<file path="src/rtl/dff_write_arbiter.sv">
// dff_write_arbiter: round-robin write arbiter for one shared WIDTH-bit register
// shared by four requesters.
// Latency: req sampled at E0 -> gnt in E0..E1 -> q updated at E1 (2 edges).
// Backpressure: one grant per 2 cycles; a requester holds req/wdata until it sees gnt.
//   An abort (req dropped during GRANT) discards the write.
// Config macro: DFF_WRITE_ARB_FIXED_PRIO_EN. When it is defined, the arbiter uses
//   fixed priority (req[0] highest) and has no rotation pointer.
// Ports:
//   clk, reset (sync, active-high), req[3:0], wdata[4*WIDTH-1:0] (requester i at [i*WIDTH +: WIDTH])
//   gnt[3:0] one-hot registered grant, owner[1:0] current/last grantee, busy (GRANT state)
//   q[WIDTH-1:0] shared register, q_valid one-cycle write pulse, wr_count[7:0] completed writes
module dff_write_arbiter #(
  parameter int WIDTH = 8
) (
  input  logic               clk,
  input  logic               reset,
  input  logic [3:0]         req,
  input  logic [4*WIDTH-1:0] wdata,
  output logic [3:0]         gnt,
  output logic [1:0]         owner,
  output logic               busy,
  output logic [WIDTH-1:0]   q,
  output logic               q_valid,
  output logic [7:0]         wr_count
);

  typedef enum logic {IDLE, GRANT} state_t;

  state_t           state_q, state_d;
  logic [3:0]       gnt_q, gnt_d;
  logic [1:0]       owner_q, owner_d;
  logic             busy_q, busy_d;
  logic [WIDTH-1:0] data_q, data_d;
  logic             q_valid_q, q_valid_d;
  logic [7:0]       wr_count_q, wr_count_d;
  logic [1:0]       winner;
  logic [WIDTH-1:0] wdata_arr [4];

  always_comb begin
    for (int i = 0; i < 4; i++) begin
      wdata_arr[i] = wdata[i*WIDTH +: WIDTH];
    end
  end

`ifdef DFF_WRITE_ARB_FIXED_PRIO_EN
  // Lowest index wins; scanning downward leaves the lowest set bit last.
  always_comb begin
    winner = 2'd0;
    for (int k = 3; k >= 0; k--) begin
      if (req[k]) winner = 2'(k);
    end
  end
`else
  logic [1:0] ptr_q, ptr_d;
  logic       found;
  logic [1:0] idx;

  // Search starts at ptr and wraps mod 4 through the 2-bit add.
  always_comb begin
    winner = ptr_q;
    found  = 1'b0;
    idx    = 2'd0;
    for (int k = 0; k < 4; k++) begin
      idx = ptr_q + 2'(k);
      if (!found && req[idx]) begin
        winner = idx;
        found  = 1'b1;
      end
    end
  end
`endif

  always_comb begin
    state_d    = state_q;
    gnt_d      = gnt_q;
    owner_d    = owner_q;
    busy_d     = busy_q;
    data_d     = data_q;
    q_valid_d  = 1'b0;
    wr_count_d = wr_count_q;
`ifndef DFF_WRITE_ARB_FIXED_PRIO_EN
    ptr_d      = ptr_q;
`endif
    case (state_q)
      IDLE: begin
        gnt_d  = 4'b0000;
        busy_d = 1'b0;
        if (|req) begin
          gnt_d          = 4'b0000;
          gnt_d[winner]  = 1'b1;
          owner_d        = winner;
          busy_d         = 1'b1;
          state_d        = GRANT;
        end
      end
      GRANT: begin
        // Requester still asserting req means the write completes; else abort.
        if (req[owner_q]) begin
          data_d     = wdata_arr[owner_q];
          q_valid_d  = 1'b1;
          wr_count_d = wr_count_q + 8'd1;
        end
        gnt_d   = 4'b0000;
        busy_d  = 1'b0;
        state_d = IDLE;
`ifndef DFF_WRITE_ARB_FIXED_PRIO_EN
        ptr_d   = owner_q + 2'd1;
`endif
      end
      default: state_d = IDLE;
    endcase
  end

  always_ff @(posedge clk) begin
    if (reset) begin
      state_q    <= IDLE;
      gnt_q      <= 4'b0000;
      owner_q    <= 2'd0;
      busy_q     <= 1'b0;
      data_q     <= '0;
      q_valid_q  <= 1'b0;
      wr_count_q <= 8'd0;
`ifndef DFF_WRITE_ARB_FIXED_PRIO_EN
      ptr_q      <= 2'd0;
`endif
    end else begin
      state_q    <= state_d;
      gnt_q      <= gnt_d;
      owner_q    <= owner_d;
      busy_q     <= busy_d;
      data_q     <= data_d;
      q_valid_q  <= q_valid_d;
      wr_count_q <= wr_count_d;
`ifndef DFF_WRITE_ARB_FIXED_PRIO_EN
      ptr_q      <= ptr_d;
`endif
    end
  end

  assign gnt      = gnt_q;
  assign owner    = owner_q;
  assign busy     = busy_q;
  assign q        = data_q;
  assign q_valid  = q_valid_q;
  assign wr_count = wr_count_q;

endmodule
</file>
<file path="config.mk">
export PLATFORM = ihp-sg13g2
export DESIGN_NAME = dff_write_arbiter
export DESIGN_NICKNAME = d
export VERILOG_FILES = /design/src/rtl/dff_write_arbiter.sv
export SDC_FILE = /design/constraint.sdc
export NUM_CORES = 1
export LEC_CHECK = 0
export ABC_AREA = 1
export ABC_CLOCK_PERIOD_IN_PS = 900
export BUFFER_PORTS_ARGS = -buffer_cell sg13g2_buf_1
export CAP_MARGIN = 30
export CORE_UTILIZATION = 35
export DETAILED_ROUTE_END_ITERATION = 8
export GPL_TIMING_DRIVEN = 0
export HOLD_SLACK_MARGIN = 0.08
export SLEW_MARGIN = 20
export SYNTH_ARGS = -nofsm -noshare
export SYNTH_HDL_FRONTEND = slang
export SYNTH_SLANG_ARGS = --single-unit
</file>
<file path="constraint.sdc">
create_clock -name clk -period 0.9 [get_ports clk]
set_input_delay 0.09 -clock clk [delete_from_list [all_inputs] [get_ports clk]]
set_output_delay 0.09 -clock clk [all_outputs]
set_load 0.02 [all_outputs]
</file>
Yosys cells after proc, flatten, opt, wreduce, memory -nomap -nowiden
Index checks and enable logic that the tools add are counted.
{"block": "totals", "reg_bits": 26, "inputBits": 38, "output_inout_bits": 24, "word_cells": 59}
{"block": "op_classes", "add_sub_neg": 5, "n_lt_le_gt_ge": 8, "n_mux": 26, "n_bitwise": 2, "reduce_logical": 11}
{"operator": "2-bit by 3-bit less-than comparator with 1-bit output (second input constant)", "count": 6}
{"operator": "8-bit binary-select mux with 2-bit select", "count": 1}
{"operator": "8-bit 2-to-1 mux", "count": 2}
{"operator": "1-bit 2-to-1 mux", "count": 11}
{"operator": "1-bit binary-select mux with 2-bit select", "count": 5}
{"operator": "8-bit by 1-bit adder with 8-bit output (second input constant)", "count": 1}
{"operator": "4-bit one-hot mux with 2 select lines", "count": 1}
{"operator": "2-bit 2-to-1 mux", "count": 3}
{"operator": "2-bit by 1-bit adder with 2-bit output (second input constant)", "count": 2}
{"operator": "2-bit adder (second input constant)", "count": 2}
{"operator": "1-bit logical AND", "count": 4}
{"operator": "4-bit 2-to-1 mux", "count": 1}
{"operator": "2-bit AND reduction", "count": 2}
{"operator": "4-bit OR reduction", "count": 1}
{"operator": "3-bit >= comparator (second input constant)", "count": 1}
{"operator": "1-bit zero test", "count": 3}
{"operator": "2-bit NOT with 3-bit output", "count": 1}
{"operator": "1-bit demux with 2-bit select", "count": 1}
{"operator": "2-bit by 1-bit >= comparator with 1-bit output (second input constant)", "count": 1}
{"operator": "1-bit one-hot mux with 2 select lines", "count": 1}
{"operator": "2-bit OR reduction", "count": 1}
{"operator": "1-bit NOT", "count": 1}

Longest topological paths before layout
Gate-level depths: netlist (run 1).
{"block": "logic_depth", "depth_word": 18, "mapped_depth": 14, "ltp_nobuf": 14}

Worst setup path before layout (run 1)
OpenSTA, ideal clock, no wires.
{"block": "synth_path", "path_kind": "flip-flop to flip-flop", "from": "reg owner_q[0], in the netlist owner[0]", "to": "reg wr_count_q[5], in the netlist wr_count[5]", "arrival_time_ns": 0.951, "slack_ns": -0.173, "stages_incl_launch_ff": 9, "synth_period_minus_slack_ns": 1.073, "path_cell_list": "dfrbpq_1 buf_8 o21ai_1 o21ai_1 nand2_2 nor3_2 nand2_2 xnor2_1 nor2_1"}
{"block": "synth_between", "elab_chain_cells": 3}
{"element": "start: declaration", "line_no": "31", "source": "logic [1:0] owner_q, owner_d;"}
{"element": "start signal: assignment", "line_no": "129", "source": "owner_q <= owner_d;"}
{"element": "1-bit binary-select mux with 2-bit select", "line_no": "98", "source": "if (req[owner_q]) begin"}
{"element": "1-bit 2-to-1 mux (not written as such)", "line_no": "98"}
{"element": "2-bit AND reduction (no line)"}
{"element": "end signal: assignment", "line_no": "133", "source": "wr_count_q <= wr_count_d;"}
{"element": "end: declaration", "line_no": "35", "source": "logic [7:0] wr_count_q, wr_count_d;"}
Every way passes these cells. The select of a mux whose other input is x is not followed.
A chain may end at the register's enable or synchronous reset.

Worst setup path in the final report (run 1)
{"block": "layout_path", "from": "reg ptr_q[0]", "to": "reg gnt_q[0], in the netlist gnt[0]"}
{"block": "layout_between", "elab_chain_cells": 18}
{"element": "start: declaration", "line_no": "54", "source": "logic [1:0] ptr_q, ptr_d;"}
{"element": "start signal: assignment", "line_no": "135", "source": "ptr_q <= ptr_d;"}
{"element": "parallel branches: the longest is 11 deep, another holds 2-bit by 1-bit adder with 2-bit output"}
{"element": "2-bit 2-to-1 mux (*)", "line_no": "65", "source": "if (!found && req[idx]) begin"}
{"element": "2-bit by 3-bit less-than comparator with 1-bit output (not written as such) / 2-bit by 1-bit >= comparator with 1-bit output (equally long branches)", "line_no": "90", "source": "gnt_d[winner] = 1'b1;"}
{"element": "1-bit logical AND (not written as such)", "line_no": "90"}
{"element": "1-bit 2-to-1 mux (not written as such)", "line_no": "90"}
{"element": "1-bit demux with 2-bit select (*)", "line_no": "90"}
{"element": "4-bit 2-to-1 mux (*)", "line_no": "88", "source": "if (|req) begin"}
{"element": "4-bit one-hot mux with 2 select lines (*)", "line_no": "84", "source": "case (state_q)"}
{"element": "end signal: assignment", "line_no": "128", "source": "gnt_q <= gnt_d;"}
{"element": "end: declaration", "line_no": "30", "source": "logic [3:0] gnt_q, gnt_d;"}
Mark *: on every way between the ends. The select of a mux whose other input is x is not followed.

==> results of run 1 <==
## registers in the layout (all words and copies together), names as in the netlist
| name | count |
|---|---|
| q | 8 |
| q_valid | 1 |
| gnt | 4 |
| wr_count | 8 |
| owner | 2 |
| busy | 1 |
| ptr_q | 2 |
## power by group
part	switching [µW]	total [µW]	internal, µW
registers	44.9	1740	1690
clock network	257	470	213
logic	527	1110	582
total	829	3320	2490
## Yosys cell counts (4+ instances only)
cell type / number
nand2_1: 32
a21oi_1: 30
dfrbpq_1: 26
o21ai_1: 23
nor2_1: 20
inv_1: 17
nand2_2: 10
mux2_1: 8
nand3_1: 7
buf_1: 5
xnor2_1: 5
inv_2: 4
nor3_1: 4
## metal layers
layer,track usage,up-vias,share of wire
Metal1,-,914,-
Metal2,0.162,736,0.60
Metal3,0.0901,17,0.39
Metal4,0,0,0.010
Metal5,0,-,0
## worst paths after layout
path	startpoint	to	slack, ns
worst max-delay path	ptr_q[0]	gnt[0]	-0.27
worst min-delay path	wdata[25]	q[1]	0.16
worst max register to register	ptr_q[0]	gnt[0]	-0.27
worst min register to register	wr_count[2]	wr_count[2]	0.33
## final cells by class
type	count	area share
tie	26	0.0420
inverter	21	0.0283
sequential	26	0.285
multi-input combinational	150	0.347
clock inverter	2	0.00243
buffer	9	0.0558
timing repair buffer	90	0.223
clock buffer	5	0.0162
## cells by family after synthesis
kind of cell	after synthesis	share of synthesized area
DFF	26	0.430
AOI/OAI and AO/OA	53	0.162
and+or+nand+nor	82	0.230
muxes	8	0.0490
buffers and inverters	30	0.0924
other	1	0.00245
xor gates and xnor gates	7	0.0343
## repair_timing
item | 4_1_cts | 5_1_grt
gates resized for setup | 52 | 39
setup buffers | 13 | 8
gates cloned | 0 | 0
endpoints found under the setup margin | 23 | 25
hold buffers | 1 | 0
pin swaps | 17 | 23
hold endpoints to repair | 2 | 0
## through the flow
stage,instances,util,setup slack [ns]
after floorplan,232,-,-0.109
after global placement,292,0.451,-0.248
after detailed placement,301,0.459,-0.587
after CTS,322,0.532,-0.245
after global routing,329,0.563,-0.362
final,329,0.563,-0.267
## critical path: stages (launching register included)
cell and delay (ns):
dfrbpq_2 0.21, buf_16 0.08, buf_16 0.07, xnor2_1 0.12, nand2_2 0.05, nand2_2 0.08
nor2_2 0.06, nand3_1 0.11, nand2_2 0.06, nand2_2 0.05, nand2_2 0.07, inv_2 0.05
nor2_2 0.05
## cells in the final DEF (no fill, tap or decap), drive strengths merged
master       synthesis  routed
nand2               42      42
nor2b                4       4
o21ai               23      23
a21oi               30      30
xnor2                5       5
nor3                 5       5
dfrbpq              26      26
tiehi                1      26
xor2                 2       2
dlygate4sd3          0       1
nor2                21      21
buf                  9     103
mux2                 8       8
inv                 21      23
nand2b               1       1
nor4                 1       1
and2                 1       1
nand3                7       7
==> results.yml, run 1 <==
run_status:
  outcome: "finished, violations left"
  violations: "negative setup slack"
grt:
  grt_max_degree: 9
  antenna_found_initial: 0
  grt_overflow: 0
  grt_usage: 0.0609
  grt_pass1_vias: 1774
  grt_pass1_wl_um: 11100
yosys:
  yosysSeqAreaShare: 0.430
  yosys_warnings: 1
  synth_ff_type: "dfrbpq_1"
  ys_top_cells_by_area: "dfrbpq_1, a21oi_1, nand2_1, o21ai_1, mux2_1"
  synth_area_leader_cell: "dfrbpq_1"
  netlist_instances: 207
  syn_avg_cell_area_um2: 14.3
  yosysTopAreaCellShare: 0.430
  synth_cell_types: 24
  synth_area_mm2: 0.00296
  synth.ff_latch_count: 26
detailed_routing:
  via_count: 1667
  metal2_length_um: 4360
  wl_metal3_um: 2890
  drcViolationCount: 0
  totalWireLength_um: 7320
  drtIter0Drc: 82
  dr.pass1.iters: 4
  dr_wl_metal4_um: 74
  wl_per_cell_um: 22.3
  vias_per_cell: 5.07
  ant_nets: 0
cells_and_area:
  fin_nets: 367
  seqCellArea_mm2: 0.00128
  num_antenna_cells: 0
  num-fill-cells: 455
  fin_area_mm2: 0.00449
  multi_input_area_mm2: 0.00156
  drive_gt1_frac: 0.267
  syn2layout_area_growth_pct: 51.4
sta:
  finClkSkew_ns: 0.00672
  fin_tns_setup_ns: -3.33
  maxSlewViolCount: 0
  slew_headroom: 0.913
  worst_slew_pin_slew_ns: 0.217
  drv_fanout: 0
  max_freq_mhz: 857
  post-route-min-period_ns: 1.17
  fin_hold_ws_ns: 0.158
  finalSetupViolations: 23
  hold_viol: 0
  rsz0062_at_grt: "true"
  fin_crit_sh: 1.30
  finalWorstSetupSlack_ns: -0.267
clock_network:
  cts_tree: "built"
  cts_buffers: 5
  htreeDepth: 2
  clk_pin_slew_ns: 0.05
  clock_latency_ns: 0.20
  clock-sinks: 26
  clockBufferDepth: 2
  clock-root-buffer: "buf_4"
critical_path:
  worstRegToRegCells: 12
  cp_max_fo: 8
  critPathRequiredTime_ns: 0.97
  setup.worst_path.end_class: "flip-flop"
  arrival_ns: 1.24
  cp-start-kind: "flip-flop"
  crit_type: "reg2reg"
floorplanning:
  die_h_um: 127
  core_mm2: 0.00797
  io_pins: 62
  nWellTaps: 0
  rows: 23
  start_util: 0.372
  die_area_mm2: 0.0161
  die_w_um: 127
flow_run:
  cap_violations: 0
pwr:
  powerDensity_mw_per_mm2: 739
  p_leak_uw: 0.251
  vdd_ir_drop_max_v: 0.00782
  power_uw: 3320
hold_path:
  whs_path_depth: 5
  min_path_type: "in2reg"
placed_design:
  place.gp.congestion: 0.536
  io_buffer_count: 60
  placed_area_mm2: 0.00366
  dp_hpwl_um: 5370
Note: power is estimated with default switching activity, not from simulation.
==> run 2: changes to the inputs <==
--- a/config.mk
+++ b/config.mk
@@ -13,6 +13,7 @@
 export DETAILED_ROUTE_END_ITERATION = 8
 export GPL_TIMING_DRIVEN = 0
 export HOLD_SLACK_MARGIN = 0.08
+export SKIP_LAST_GASP = 1
 export SLEW_MARGIN = 20
 export SYNTH_ARGS = -nofsm -noshare
 export SYNTH_HDL_FRONTEND = slang
==> results.yml, run 2 (same netlist as run 1, synthesis figures left out) <==
run_status:
  outcome: "finished, violations left"
  violations: "negative setup slack"
placed_design:
  place.gp.congestion: 0.536
  place_inst: 301
  io_buffer_count: 60
  dp_hpwl_um: 5370
critical_path:
  reg2reg_slack_ns: -0.27
  critPathRequiredTime_ns: 0.97
  crit_type: "reg2reg"
  slowest_delay_ns: 0.21
  r2r-end: "gnt[0]"
  crit_slowest_cell: "dfrbpq_2"
  setup.worst_path.end_class: "flip-flop"
  worst_path_most_repeated_cell: "nand2_2"
  worstRegToRegCells: 12
  path_cells: "buf_16 -> buf_16 -> xnor2_1 -> nand2_2 -> nand2_2 -> nor2_2 -> nand3_1 -> nand2_2 -> nand2_2 -> nand2_2 -> inv_2 -> nor2_2"
  timing.rr.start: "ptr_q[0]"
  cp_max_fo: 8
  arrival_ns: 1.24
  cp-start-kind: "flip-flop"
grt:
  grt_pass1_vias: 1750
  grt_max_degree: 9
  antenna_found_initial: 0
  grt_usage: 0.0603
  grt_overflow: 0
  grt_pass1_wl_um: 11000
sta:
  finalSetupViolations: 23
  maxSlewViolCount: 0
  slew_headroom: 0.933
  finalWorstSetupSlack_ns: -0.266
  worst_slew_pin_slew_ns: 0.169
  hold_viol: 0
  drv_fanout: 0
  fin_crit_sh: 1.30
  finClkSkew_ns: 0.00524
  post-route-min-period_ns: 1.17
  rsz0062_at_grt: "true"
  max_freq_mhz: 857
hold_path:
  min_path_type: "in2reg"
  whs_path_depth: 5
  hold_end: "q[5]"
  min_from: "wdata[29]"
pwr:
  p_comb_frac: 0.341
  vdd_ir_drop_max_v: 0.00408
  switching_share: 0.247
  power_switching_uw: 829
  power_uw: 3350
  powerDensity_mw_per_mm2: 735
  clkPwrFrac: 0.140
  p_leak_uw: 0.249
  intPower_uw: 2520
  seqPwrFrac: 0.519
clock_network:
  cts_buffers: 5
  clk_pin_slew_ns: 0.05
  clockBufferDepth: 2
  clock-sinks: 26
  cts_tree: "built"
  clock-root-buffer: "buf_4"
  htreeDepth: 2
  clock_latency_ns: 0.19
detailed_routing:
  wl_per_cell_um: 21.6
  totalWireLength_um: 7170
  via_count: 1621
  drtIter0Drc: 60
  dr.pass1.iters: 4
  wl_metal3_um: 2850
  ant_nets: 0
  vias_per_cell: 4.90
  dr_wl_metal4_um: 114
  metal2_length_um: 4200
  drcViolationCount: 0
cells_and_area:
  num_antenna_cells: 0
  final_cell_mix: "buf_1, tiehi, nand2_2, o21ai_1, dfrbpq_1"
  final_common_cell: "buf_1"
  finalCoreUtilization: 0.572
  drive_gt1_frac: 0.263
  fin_nets: 369
  finalNonFillerCells: 331
  syn2layout_area_growth_pct: 53.7
  num-fill-cells: 452
  seqCellArea_mm2: 0.00128
  multi_input_area_mm2: 0.00156
floorplanning:
  die_w_um: 127
  start_util: 0.372
  die_area_mm2: 0.0161
  core_mm2: 0.00797
  nWellTaps: 0
  io_pins: 62
  die_h_um: 127
  rows: 23
flow_run:
  cap_violations: 0
-- run 2: timing repair --
action,in CTS,in global routing
hold buffers,1,0
pin swaps,15,24
endpoints found under the setup margin,23,25
setup buffers,13,10
gates resized for setup,39,52
hold endpoints to repair,2,0
-- run 2: power groups by stage --
stage          registers [µW]  clock network (µW)  logic (µW)
3_5_place_dp             1760                   0         704
4_1_cts                  1730                 483         853
2_1_floorplan            1800                   0         439
5_1_grt                  1740                 535        1230
3_3_place_gp             1750                   0         672
6_report                 1740                 469        1140
-- run 2: final cells by class --
class / instances / area share
inverter: 21 / 0.0279
multi-input combinational: 150 / 0.342
tie: 26 / 0.0414
clock buffer: 5 / 0.0159
sequential: 26 / 0.281
buffer: 9 / 0.0550
clock inverter: 2 / 0.00239
timing repair buffer: 92 / 0.235
-- run 2: worst max path at each step --
stage,from,endpoint,slack [ns],depth (start not counted)
after floorplan,owner[0],wr_count[5],-0.11,8
after global placement,req[1],wr_count[7],-0.25,10
after detailed placement,req[1],wr_count[7],-0.59,12
after CTS,ptr_q[0],gnt[2],-0.25,11
after global routing,ptr_q[0],gnt[0],-0.36,13
final,ptr_q[0],gnt[0],-0.27,12
-- run 2: layer usage --
metal   part of all wire  global-route usage  vias to the layer above
Metal5                 0                   0                        -
Metal4             0.016                   0                        0
Metal3              0.40              0.0901                       18
Metal2              0.59               0.160                      686
Metal1                 -                   -                      917
-- run 2: metrics by stage --
stage / TNS (ns) / worst slack, ns / hold WS (ns) / area, µm²
final: -4.09 / -0.266 / 0.159 / 4560
after global routing: -6.27 / -0.361 / 0.165 / 4560
after CTS: -3.82 / -0.245 / 0.157 / 4060
after detailed placement: -8.45 / -0.587 / 0.255 / 3660
after global placement: -3.75 / -0.248 / 0.314 / 3600
after floorplan: -1.15 / -0.109 / 0.282 / 3160
-- run 2: critical path: cells and delay by family, from the launching register on --
kind	cells	cell delay, ns
simple gates	8	0.53
flops	1	0.21
buf+inv	3	0.20
xor+xnor	1	0.12
==> run 3: changes to the inputs <==
--- a/config.mk
+++ b/config.mk
@@ -5,7 +5,7 @@
 export SDC_FILE = /design/constraint.sdc
 export NUM_CORES = 1
 export LEC_CHECK = 0
-export ABC_AREA = 1
+export ABC_AREA = 0
 export ABC_CLOCK_PERIOD_IN_PS = 900
 export BUFFER_PORTS_ARGS = -buffer_cell sg13g2_buf_1
 export CAP_MARGIN = 30
==> results.yml, run 3 <==
critical_path:
  reg2reg_slack_ns: -0.12
  crit_end: "wr_count[6]"
  r2r-end: "wr_count[6]"
  crit_slowest_cell: "mux4_1"
  path_cells: "mux4_1 -> nand2_2 -> buf_2 -> or3_2 -> a21oi_2"
  crit_type: "reg2reg"
  cp_max_fo: 3
  cp-startpoint: "owner[0]"
  slowest_delay_ns: 0.27
  critPathRequiredTime_ns: 0.98
  worstRegToRegCells: 5
  cp-start-kind: "flip-flop"
  timing.rr.start: "owner[0]"
  setup.worst_path.end_class: "flip-flop"
  arrival_ns: 1.10
pwr:
  p_leak_uw: 0.234
  intPower_uw: 2130
  p_comb_frac: 0.193
  switching_share: 0.196
  power_uw: 2650
  vdd_ir_drop_max_v: 0.00303
  power_switching_uw: 521
  seqPwrFrac: 0.627
  clkPwrFrac: 0.180
  powerDensity_mw_per_mm2: 706
clock_network:
  clk_pin_slew_ns: 0.05
  clock-sinks: 26
  htreeDepth: 2
  clock-root-buffer: "buf_4"
  cts_tree: "built"
  clockBufferDepth: 2
  clock_latency_ns: 0.20
  cts_buffers: 5
detailed_routing:
  vias_per_cell: 5.12
  drtIter0Drc: 64
  drcViolationCount: 0
  dr.pass1.iters: 4
  ant_nets: 0
  totalWireLength_um: 6070
  wl_per_cell_um: 23.2
  via_count: 1341
hold_path:
  min_path_type: "in2reg"
  min_from: "reset"
floorplanning:
  core_mm2: 0.00730
  die_w_um: 123
  die_h_um: 123
  start_util: 0.373
  io_pins: 62
  die_area_mm2: 0.0152
  nWellTaps: 0
  rows: 22
sta:
  max_freq_mhz: 982
  fin_crit_sh: 1.13
  slew_headroom: 0.930
  hold_viol: 0
  finalWorstSetupSlack_ns: -0.118
  rsz0062_at_grt: "true"
  fin_tns_setup_ns: -1.64
  finClkSkew_ns: 0.00451
  maxSlewViolCount: 0
  post-route-min-period_ns: 1.02
  worst_slew_pin_slew_ns: 0.175
  drv_fanout: 0
  finalSetupViolations: 21
yosys:
  synth_cell_types: 31
  synth.ff_latch_count: 26
  yosys_warnings: 1
  yosysTopAreaCellShare: 0.467
  syn_avg_cell_area_um2: 18.2
  netlist_instances: 150
  synth_ff_type: "dfrbpq_1"
  yosysMostFrequentCell: "dfrbpq_1"
  ys_top_cells_by_area: "dfrbpq_1, mux4_1, a21oi_1, nand2_1, nor2_1"
  synth_area_mm2: 0.00273
  yosysSeqAreaShare: 0.467
  synth_area_leader_cell: "dfrbpq_1"
  synth.top_cells.by_count: "dfrbpq_1, nand2_1, a21oi_1"
grt:
  grt_usage: 0.0554
  grt_overflow: 0
  grt_pass1_wl_um: 9320
  grt_max_degree: 9
  grt_pass1_vias: 1372
  antenna_found_initial: 0
cells_and_area:
  syn2layout_area_growth_pct: 37.8
  num-fill-cells: 461
  drive_gt1_frac: 0.134
  fin_nets: 299
  finalNonFillerCells: 262
  num_antenna_cells: 0
  final_cell_mix: "buf_1, tiehi, dfrbpq_1, nand2_1, a21oi_1"
  seqCellArea_mm2: 0.00128
  final_common_cell: "buf_1"
  multi_input_area_mm2: 0.00134
run_status:
  violations: "negative setup slack"
  outcome: "finished, violations left"
flow_run:
  cap_violations: 0
placed_design:
  pre_cts_ws_ns: -0.315
  place.gp.congestion: 0.510
  place_inst: 247
  io_buffer_count: 60
  dp_hpwl_um: 4860
-- run 3: changes by cell type after synthesis, sizes merged, moves of 4 or more --
| cell | change |
|---|---|
| nand2 | -22 |
| o21ai | -17 |
| inv | -14 |
| a21oi | -13 |
| nor2 | -10 |
| mux4 | +9 |
| mux2 | -8 |
| a21o | +6 |
| nand3 | -5 |
| nand4 | +5 |
| or2 | +4 |
-- run 3: logic make-up after synthesis --
logic type | count (synthesis) | share of synthesized area
AND/OR/NAND/NOR | 61 | 0.200
AO/OA/AOI/OAI | 30 | 0.110
flip-flops | 26 | 0.467
buffers and inverters | 16 | 0.0566
multiplexers | 9 | 0.126
XOR/XNOR | 7 | 0.0373
other | 1 | 0.00266
-- run 3: metal layers --
layer | vias up | track usage | wire, µm
Metal1 | 761 | - | -
Metal2 | 553 | 0.156 | 3560
Metal3 | 27 | 0.0764 | 2400
Metal4 | 0 | 0 | 118
Metal5 | - | 0 | 0
-- run 3: what timing repair did --
| action | in CTS | in global routing |
|---|---|---|
| hold buffers | 0 | 0 |
| resized for setup | 22 | 13 |
| setup buffers | 7 | 2 |
| pin swaps | 6 | 4 |
| endpoints found under the setup margin | 25 | 23 |
-- run 3: how the worst min path moves through the flow --
stage / slack, ns / cells after the start / end
finish: 0.12 / 4 / owner[1]
global route: 0.13 / 4 / owner[1]
CTS: 0.12 / 4 / owner[1]
detailed placement: 0.29 / 2 / q[6]
global placement: 0.28 / 2 / q[2]
floorplan: 0.20 / 2 / gnt[0]
-- run 3: final cells by class --
class	instances	share of cell area
flip-flops and latches	26	0.340
inverters	7	0.0106
tie cells	26	0.0502
clock inverters	2	0.00290
clock buffers	6	0.0213
multi-input cells	107	0.357
repair buffers	81	0.191
plain buffers	7	0.0271
-- run 3: through the flow --
step | hold WS, ns | cell area, µm² | utilization
final | 0.117 | 3760 | 0.514
after global routing | 0.132 | 3760 | 0.514
after CTS | 0.116 | 3650 | 0.499
after detailed placement | 0.291 | 3430 | 0.470
after global placement | 0.285 | 3350 | 0.458
after floorplan | 0.196 | 2910 | -
-- run 3: power groups by stage --
stage / clock [µW] / sequential (µW) / combinational (µW)
detailed placement: 0 / 1680 / 429
global route: 530 / 1670 / 560
CTS: 489 / 1660 / 471
finish: 478 / 1660 / 511
global placement: 0 / 1690 / 401
floorplan: 0 / 1710 / 256
-- run 3: worst max-delay path: cells and delay by family (launching register included) --
kind	cells	cell delay [ns]
buf+inv	1	0.10
simple gates	2	0.27
compound gates	1	0.06
mux	1	0.27
flops	1	0.20
